<file path="src/rtl/difftest_critical_error_collector.sv">
// Multi-core critical-error collector: confirms per-core errors, latches the first
// record per core, and drains records in core order through a FWFT valid/ready FIFO.
module difftest_critical_error_collector #(
  parameter int NUM_CORES      = 4,
  parameter int COREID_W       = 8,
  parameter int TS_W           = 32,
  parameter int FIFO_DEPTH     = 4,
  parameter int CONFIRM_CYCLES = 1
) (
  input  logic                          clock,
  input  logic                          reset,
  input  logic                          enable,
  input  logic [NUM_CORES-1:0]          io_valid,
  input  logic [NUM_CORES-1:0]          io_criticalError,
  input  logic [NUM_CORES*COREID_W-1:0] io_coreid,
  input  logic                          clear,
  output logic                          out_valid,
  input  logic                          out_ready,
  output logic [COREID_W-1:0]           out_coreid,
  output logic [TS_W-1:0]               out_timestamp,
  output logic                          out_first,
  output logic [NUM_CORES-1:0]          error_mask,
  output logic                          any_error,
  output logic                          halt_req,
  output logic [15:0]                   dropped_count
);

  localparam int AW = $clog2(FIFO_DEPTH);
  localparam int IW = (NUM_CORES > 1) ? $clog2(NUM_CORES) : 1;
  localparam logic [3:0]           CNT_SAT  = 4'(CONFIRM_CYCLES);
  localparam logic [3:0]           CNT_FIRE = 4'(CONFIRM_CYCLES - 1);
  localparam logic [AW:0]          DEPTH    = (AW+1)'(FIFO_DEPTH);
  localparam logic [NUM_CORES-1:0] ONE      = NUM_CORES'(1);

  function automatic logic [15:0] sat_add16(input logic [15:0] a, input logic [4:0] n);
    logic [16:0] s;
    s = {1'b0, a} + {12'd0, n};
    return s[16] ? 16'hFFFF : s[15:0];
  endfunction

  function automatic logic [3:0] sat_inc_cnt(input logic [3:0] c);
    return (c >= CNT_SAT) ? CNT_SAT : c + 4'd1;
  endfunction

  function automatic logic [4:0] popcount(input logic [NUM_CORES-1:0] v);
    logic [4:0] n;
    n = '0;
    for (int i = 0; i < NUM_CORES; i++) n = n + {4'd0, v[i]};
    return n;
  endfunction

  logic [TS_W-1:0]      ts_p0;
  logic [3:0]           cnt_p0 [NUM_CORES];
  logic [NUM_CORES-1:0] mask_p0;

  logic [NUM_CORES-1:0] vld_p1;
  logic [COREID_W-1:0]  rec_id_p1    [NUM_CORES];
  logic [TS_W-1:0]      rec_ts_p1    [NUM_CORES];
  logic [NUM_CORES-1:0] rec_first_p1;

  logic [COREID_W-1:0]  mem_id_p2    [FIFO_DEPTH];
  logic [TS_W-1:0]      mem_ts_p2    [FIFO_DEPTH];
  logic [FIFO_DEPTH-1:0] mem_first_p2;
  logic [AW:0]          wr_ptr_p2, rd_ptr_p2;

  logic [NUM_CORES-1:0] qual, fire, fire_low, first_vec, capture, drop, sel, mask_next;
  logic [IW-1:0]        sel_idx;
  logic [AW:0]          fill;
  logic                 push, pop, full, empty;

  // Stage 0: qualification, confirm counting, first-error arbitration
  assign qual      = {NUM_CORES{enable}} & io_valid & io_criticalError & ~mask_p0;
  assign fire_low  = fire & (~fire + ONE);
  assign first_vec = fire_low & {NUM_CORES{~any_error}};
  assign capture   = fire & ~vld_p1;
  assign drop      = fire & vld_p1;
  assign mask_next = (clear ? '0 : mask_p0) | fire;

  always_comb begin
    fire = '0;
    for (int i = 0; i < NUM_CORES; i++) fire[i] = qual[i] & (cnt_p0[i] == CNT_FIRE);
  end

  // Stage 1: per-core record slots, lowest pending index wins the FIFO push
  assign sel = vld_p1 & (~vld_p1 + ONE);

  always_comb begin
    sel_idx = '0;
    for (int i = NUM_CORES - 1; i >= 0; i--) if (vld_p1[i]) sel_idx = IW'(i);
  end

  // Stage 2: first-word-fall-through record FIFO
  assign fill  = wr_ptr_p2 - rd_ptr_p2;
  assign full  = (fill == DEPTH);
  assign empty = (fill == '0);
  assign push  = (|vld_p1) & ~full;
  assign pop   = out_valid & out_ready;

  always_ff @(posedge clock) begin
    if (!reset) begin
      ts_p0         <= '0;
      mask_p0       <= '0;
      halt_req      <= 1'b0;
      dropped_count <= '0;
      vld_p1        <= '0;
      wr_ptr_p2     <= '0;
      rd_ptr_p2     <= '0;
      for (int i = 0; i < NUM_CORES; i++) cnt_p0[i] <= 4'd0;
    end else begin
      ts_p0         <= ts_p0 + TS_W'(1);
      mask_p0       <= mask_next;
      halt_req      <= |mask_next;
      dropped_count <= sat_add16(dropped_count, popcount(drop));
      vld_p1        <= (vld_p1 & ~(push ? sel : '0)) | capture;
      if (push) wr_ptr_p2 <= wr_ptr_p2 + (AW+1)'(1);
      if (pop)  rd_ptr_p2 <= rd_ptr_p2 + (AW+1)'(1);
      for (int i = 0; i < NUM_CORES; i++)
        cnt_p0[i] <= (clear || !qual[i]) ? 4'd0 : sat_inc_cnt(cnt_p0[i]);
    end
  end

  // Record payloads carry no reset; their valid bits and pointers gate them.
  always_ff @(posedge clock) begin
    for (int i = 0; i < NUM_CORES; i++) begin
      if (capture[i]) begin
        rec_id_p1[i]    <= io_coreid[i*COREID_W +: COREID_W];
        rec_ts_p1[i]    <= ts_p0;
        rec_first_p1[i] <= first_vec[i];
      end
    end
    if (push) begin
      mem_id_p2[wr_ptr_p2[AW-1:0]]    <= rec_id_p1[sel_idx];
      mem_ts_p2[wr_ptr_p2[AW-1:0]]    <= rec_ts_p1[sel_idx];
      mem_first_p2[wr_ptr_p2[AW-1:0]] <= rec_first_p1[sel_idx];
    end
  end

  assign out_valid     = ~empty;
  assign out_coreid    = out_valid ? mem_id_p2[rd_ptr_p2[AW-1:0]] : '0;
  assign out_timestamp = out_valid ? mem_ts_p2[rd_ptr_p2[AW-1:0]] : '0;
  assign out_first     = out_valid & mem_first_p2[rd_ptr_p2[AW-1:0]];
  assign error_mask    = mask_p0;
  assign any_error     = |mask_p0;

endmodule

</file>
<file path="config.mk">
export PLATFORM = asap7
export DESIGN_NAME = difftest_critical_error_collector
export DESIGN_NICKNAME = d
export VERILOG_FILES = /design/src/rtl/difftest_critical_error_collector.sv
export SDC_FILE = /design/constraint.sdc
export NUM_CORES = 1
export LEC_CHECK = 0
export ABC_AREA = 1
export BUFFER_PORTS_ARGS = -buffer_cell BUFx2_ASAP7_75t_R
export CELL_PAD_IN_SITES_DETAIL_PLACEMENT = 1
export CELL_PAD_IN_SITES_GLOBAL_PLACEMENT = 2
export CORE_MARGIN = 1.2
export CORE_UTILIZATION = 38
export CORNER = BC
export DETAILED_ROUTE_END_ITERATION = 16
export PLACE_DENSITY = 0.89
export SETUP_SLACK_MARGIN = 15.0
export SLEW_MARGIN = 15
export SYNTH_ARGS = -nofsm -noshare
export SYNTH_HDL_FRONTEND = slang
export SYNTH_SLANG_ARGS = --single-unit
</file>
<file path="constraint.sdc">
# times in ps, capacitances in fF
create_clock -name clock -period 390 [get_ports clock]
set_input_delay 78 -clock clock [delete_from_list [all_inputs] [get_ports clock]]
set_output_delay 78 -clock clock [all_outputs]
set_load 1 [all_outputs]
</file>
**Word level (Yosys, flattened, before mapping)**

Memories as Yosys holds them, arrays and structs flattened. A register that Yosys moved wholly into a read port is not among the register bits.
Cells that the tools add are included.

- Register bits after elaboration: 71
- Bits in latches: 0
- RAM bits: 336
- ROM bits: 0
- Memories: 5

- Add/subtract/negate cells: 14
- $mul: 0
- Div/mod/pow operators: 0
- $lt $le $gt $ge: 8
- Equality and inequality tests: 1
- Shift operators: 0
- Muxes and demuxes: 44
- Bitwise gates (word level): 29
- Reductions and logical operators: 17

Memory list:

| memory | words | width | read ports | clocked after Yosys merged registers in | wr ports | RTL line | RTL |
|---|---|---|---|---|---|---|---|
| mem_ts_p2 | 4 | 32 | 1 | 1 | 1 | 62 | `logic [TS_W-1:0] mem_ts_p2 [FIFO_DEPTH];` |
| rec_ts_p1 | 4 | 32 | 1 | 0 | 4 | 58 | `logic [TS_W-1:0] rec_ts_p1 [NUM_CORES];` |
| mem_id_p2 | 4 | 8 | 1 | 1 | 1 | 61 | `logic [COREID_W-1:0] mem_id_p2 [FIFO_DEPTH];` |
| rec_id_p1 | 4 | 8 | 1 | 0 | 4 | 57 | `logic [COREID_W-1:0] rec_id_p1 [NUM_CORES];` |
| cnt_p0 | 4 | 4 | 4 | 0 | 4 | 53 | `logic [3:0] cnt_p0 [NUM_CORES];` |

Operators by type and width:

| cell | count |
|---|---|
| 4-bit two-way mux | 14 |
| 4-bit AND | 9 |
| 32-bit by 1-bit adder with 32-bit output, second input constant | 1 |
| 32-bit two-way mux | 1 |
| 4-bit by 1-bit adder with 4-bit output, second input constant | 6 |
| 16-bit by 4-bit adder with 17-bit output | 1 |
| 4-bit by 1-bit greater-or-equal comparator with 1-bit output, second input constant | 4 |
| 4-bit logical NOT | 4 |
| 16-bit two-way mux | 1 |
| 2-bit two-way mux | 8 |
| 4-bit NOT | 4 |
| 1-bit two-way mux | 15 |
| 4-bit OR reduction | 3 |
| 2-bit by 3-bit < comparator with 1-bit output, second input constant | 3 |
| 8-bit two-way mux | 1 |
| 4-bit OR | 2 |
| 1-bit AND | 7 |
| 3-bit by 1-bit adder with 3-bit output, second input constant | 2 |
| 3-bit by 1-bit adder with 4-bit output | 1 |
| 1-bit binary-select mux with 2-bit select | 2 |
| 4-bit bitwise mux | 1 |
| 1-bit logical NOT | 4 |
| 1-bit logical OR | 4 |
| 1-bit OR | 4 |
| 9 further kinds | 11 |

**Longest topological paths before layout**

- Word-level depth: 10
- Gate-level depth with buffers: 15
- Depth with buffers taken out: 15

**Worst setup path before layout**

Ideal clock, no wire load.

- Path type: input to register
- Start point: input port io_criticalError[0]
- End point: register dropped_count[1]
- Data arrival time: 370.8 ps
- Slack: 4.1 ps
- Cell stages on the path: 15
- Buffers on the path: 1
- Cells stage by stage: AND4x1 NAND2x1 OR2x2 FAx1 INVx1 FAx1 INVx1 FAx1 NAND2x1 NOR2x1 AND3x1 NAND3x1 NOR2x1 BUFx2 OA21x2

- Word-level cells in the longest chain between the ends: 9

RTL lines:

| item | RTL line | RTL |
|---|---|---|
| from (decl) | 14 | `input logic [NUM_CORES-1:0] io_criticalError,` |
| 4-bit AND (2 in a row) | 72 | `assign qual = {NUM_CORES{enable}} & io_valid & io_criticalError & ~mask_p0;` |
| 1-bit AND | 81 | `for (int i = 0; i < NUM_CORES; i++) fire[i] = qual[i] & (cnt_p0[i] == CNT_FIRE);` |
| 4-bit AND | 76 | `assign drop = fire & vld_p1;` |
| 1-bit by 1-bit adder with 2-bit output | 48 | `for (int i = 0; i < NUM_CORES; i++) n = n + {4'd0, v[i]};` |
| 2-bit by 1-bit adder with 3-bit output | 48 |  |
| 3-bit by 1-bit adder with 4-bit output | 48 |  |
| 16-bit by 4-bit adder with 17-bit output | 37 | `s = {1'b0, a} + {12'd0, n};` |
| 16-bit two-way mux | 38 | `return s[16] ? 16'hFFFF : s[15:0];` |
| to (signal assigned) | 113 | `dropped_count <= sat_add16(dropped_count, popcount(drop));` |
| to (decl) | 25 | `output logic [15:0] dropped_count` |

No other way between the ends.
A chain may end at the register's enable or synchronous reset.

**Final worst setup path**

- Start point: register wr_ptr_p2[1]
- End point: output port out_first

- Word-level cells in the longest chain between the ends: 4

RTL lines:

| item | RTL line | RTL |
|---|---|---|
| from (decl) | 64 | `logic [AW:0] wr_ptr_p2, rd_ptr_p2;` |
| from (signal assigned) | 115 | `if (push) wr_ptr_p2 <= wr_ptr_p2 + (AW+1)'(1);` |
| 3-bit subtractor | 93 | `assign fill = wr_ptr_p2 - rd_ptr_p2;` |
| 3-bit logical NOT | 95 | `assign empty = (fill == '0);` |
| 1-bit NOT | 138 | `assign out_valid = ~empty;` |
| 1-bit AND | 141 | `assign out_first = out_valid & mem_first_p2[rd_ptr_p2[AW-1:0]];` |
| to (decl) | 21 | `output logic out_first,` |

No other way between the ends.

==> flow_metrics.env <==
export IMPL_grt_first_pass_wirelength_um=10010
export IMPL_total_of_buffers_placed_on_input_and_output_ports=108
export IMPL_layout_area_overhead_pct=6.417
export IMPL_crit_type="register to primary output"
export IMPL_globalplace_congestion=0.5311
export IMPL_hold_path_startpoint="io_coreid[8]"
export IMPL_per_cell_via_count_in_the_routed_design=7.287
export IMPL_outcome="complete, no violations"
export IMPL_cts_path_max_buffers=3
export IMPL_total_cts_buffers=23
export IMPL_timing_critical_path_max_delay_family="simple AND/OR/NAND/NOR gates"
export IMPL_cp_end_kind="primary output"
export IMPL_min_period_ps=354.9
export IMPL_routed_wire_length_per_instance_um=2.369
export IMPL_relSlewSlack_pct=33.31
export IMPL_critical_path_arrival_ps=277
export IMPL_worst_path_most_repeated_cell="NOR2x1"
export IMPL_count_of_nets_after_finishing=2430
export IMPL_netlist_area_leader_share_pct=38.48
export IMPL_max_stage_delay_ps=56
export IMPL_grt_start_max_net_pins=83
export IMPL_synth_top_cells_by_count="409 x DFFHQNx1, 338 x NOR2x1, 216 x NAND2x1, 209 x AOI21x1, 203 x AO21x1"
export IMPL_m2Wirelength_um=2688
export IMPL_hold_class="primary input to register"
export IMPL_synth_area_top_cells="DFFHQNx1 38%, NOR2x1 9.5%, AOI21x1 7.9%, OAI21x1 6.7%, NAND2x1 6.1%"
export IMPL_rsz0062_at_grt="no"
export IMPL_fmax_mhz=2818
export IMPL_setup_violations=0
export IMPL_synth_most_common_cell="DFFHQNx1"
export IMPL_track_usage_pct=7.849
export IMPL_route_antenna_remaining_nets=0
export IMPL_globalRouteOverflowTotal=0
export IMPL_number_of_global_route_vias_before_repair=19200
export IMPL_post_route_drc_violation_count=0
export IMPL_power_mw=4.893
export IMPL_synth_avg_cell_area_um2=0.1324
export IMPL_synth_seq_area_share_pct=38.48
export IMPL_timing_max_cap_violations=0
export IMPL_detailedRoute_firstIterationViolations=313
export IMPL_hold_buffers=0
export IMPL_multiInputGateArea_um2=169.4
export IMPL_final_seq_area_um2=119.4
export IMPL_drtPass1Iterations=4
export IMPL_clock_latency_ps=73
export IMPL_floorplan_die_area_um2=958.3
export IMPL_yosysWarnings=1
export IMPL_m3WireLength_um=3145
export IMPL_synth_async_reset_ratio_pct=0
export IMPL_synthDistinctLibCells=35
export IMPL_cts_reportedPaths_clkPinSlew_ps=21
export IMPL_layout_worst_path_cycle_share_pct=91.00
export IMPL_startpoint_type="register"
export IMPL_critical_path_slowest_cell="DFFHQNx3"
export IMPL_antenna_cells_inserted=0
export IMPL_r2r_start="error_mask[0]$_SDFF_PN0_"
export IMPL_timing_critical_path_fanout_max=19
export IMPL_cts_htree_levels=1
export IMPL_post_synth_design_cell_area_um2=309.9
export IMPL_nFillCells=4703
export IMPL_number_of_sinks_on_the_clock_net=409
export IMPL_vias=19380
export IMPL_final_util_pct=40.80
export IMPL_width_of_the_die_um=30.96
export IMPL_top_layer="M5"
export IMPL_io_pin_count=109
export IMPL_path_buf_inv=3
export IMPL_cts_tree="built"
export IMPL_setup_worst_path_start="wr_ptr_p2[1]$_SDFFE_PN0P_"
export IMPL_number_of_register_bits_inferred_by_synthesis=409
export IMPL_coreArea_um2=808.3
export IMPL_synth_main_ff_cell="DFFHQNx1"
export IMPL_vdd_drop_max_uv=5944
export IMPL_clock_root_buffer="BUFx8"
export IMPL_wl_m4_um=378
export IMPL_crit_path_cell_trace="INVx3, NAND2x1, OAI21x1, NOR2x1, NOR2x1, NAND2x2, BUFx6f, OA21x2, BUFx2"
export IMPL_hold_violations=0
export IMPL_power_leakage_nw=207.3
export IMPL_drt_total_wl_um=6301
export IMPL_die_h_um=30.96
export IMPL_start_util_pct=38.34
export IMPL_worst_endpoint_required_ps=312
export IMPL_pwr_density_cell_nw_per_um2=14840
export IMPL_final_layout_size_suffix_gt1_share_pct=22.28
export IMPL_clock_skew_final_ps=8.202
export IMPL_rows=105
export IMPL_tightestPinTransition_ps=213.4
export IMPL_post_dp_hpwl_um=4200
export IMPL_synthDominantAreaCellType="DFFHQNx1"
export IMPL_netlist_instances=2341
export IMPL_finalMaxSlewViolations=0
==> sequential cells by signal (all words and copies together) (netlist names), 4 cells and up, named ones only <==
name	cells
cnt_p0	16
dropped_count	16
error_mask	4
mem_first_p2	4
mem_id_p2	32
mem_ts_p2	128
rec_first_p1	4
rec_id_p1	32
rec_ts_p1	128
ts_p0	32
vld_p1	4
==> placed cells by master, fill, tap and decap left out, types with 2 or more instances in the layout <==
cell	instances
AND2x2	55
AND2x4	52
AND3x1	40
AND4x1	12
AO21x1	202
AOI21x1	209
BUFx12	3
BUFx16f	20
BUFx2	109
BUFx24	3
BUFx3	27
BUFx4f	3
BUFx6f	36
BUFx8	3
DFFHQNx1	403
DFFHQNx2	4
DFFHQNx3	2
FAx1	3
INVx1	161
INVx2	3
INVx3	7
INVx5	2
NAND2x1	214
NAND2x2	7
NAND3x1	92
NOR2x1	335
NOR2x2	76
OA21x2	96
OAI21x1	177
OR2x2	5
TIELOx1	12
XNOR2x2	4
XOR2x2	11
==> worst reg2reg max path: cells and delay by family (launching register included) <==
kind	cells	stage delay, ps
AOI/OAI and AO/OA	1	8
buffers and inverters	3	48
DFF	1	46
and+or+nand+nor	9	158
adders and majority gates	3	76
==> path summary, 6_finish.rpt <==
| check | end | slack (ps) | depth (start not counted) |
|---|---|---|---|
| hold / removal | rec_id_p1[1][0]$_DFFE_PP_ | 13 | 2 |
| hold reg to reg | rec_ts_p1[0][18]$_DFFE_PP_ | 37 | 1 |
| setup reg to reg | dropped_count[11]$_SDFF_PN0_ | 51 | 16 |
| setup / recovery | out_first | 35 | 9 |
==> power by group <==
| group | internal, mW | total, mW | switching, mW |
|---|---|---|---|
| registers | 2.04 | 2.25 | 0.214 |
| clock network | 0.690 | 1.27 | 0.581 |
| logic | 0.648 | 1.37 | 0.724 |
| total | 3.37 | 4.89 | 1.52 |
==> cell families (layout without fill, tap and decap cells) <==
| kind of cell | Yosys count | after routing | share of synthesized area [%] |
|---|---|---|---|
| flip-flops | 409 | 409 | 38.48 |
| AND/OR/NAND/NOR | 894 | 894 | 30.02 |
| AO/OA/AOI/OAI | 687 | 687 | 23.50 |
| buffers and inverters | 332 | 377 | 7.010 |
| adder cells (fa/ha/maj) | 3 | 3 | 0.1976 |
| XOR/XNOR | 15 | 15 | 0.7763 |
| other | 1 | 12 | 0.01411 |
==> stage by stage <==
stage	worst slack, ps	setup TNS [ps]	hold slack (ps)	cells	area, µm²
4_1_cts	18.30	0	12.69	2656	329.4
3_5_place_dp	-1.519	-2.981	37.36	2616	319.4
2_1_floorplan	15.44	0	36.24	2352	310.5
5_1_grt	23.08	0	10.07	2660	329.8
6_report	35.09	0	12.94	2660	329.8
3_3_place_gp	4.362	0	36.99	2616	319.4
==> layer usage <==
| metal | vias to the layer above | GRT usage (%) |
|---|---|---|
| M4 | 81 | 1.404 |
| M6 | 0 | 0 |
| M7 | - | 0 |
| M5 | 0 | 0.8745 |
| M3 | 601 | 16.50 |
| M2 | 11080 | 19.12 |
| M1 | 7620 | - |
==> area by class of cell <==
| type | count | share of cell area, % |
|---|---|---|
| tie | 12 | 0.1592 |
| clock inverter | 7 | 0.1636 |
| inverter | 166 | 2.241 |
| sequential | 409 | 36.20 |
| timing repair buffer | 171 | 4.695 |
| clock buffer | 33 | 2.843 |
| tap | 263 | 2.325 |
| multi-input combinational | 1599 | 51.37 |
==> what timing repair did <==
action | in CTS | in global routing
setup endpoints to repair | 33 | 33
gates cloned | 0 | 0
pin swaps | 0 | 1
resized for setup | 3 | 1
setup buffers | 0 | 4
(Power assumes the default switching activity.)
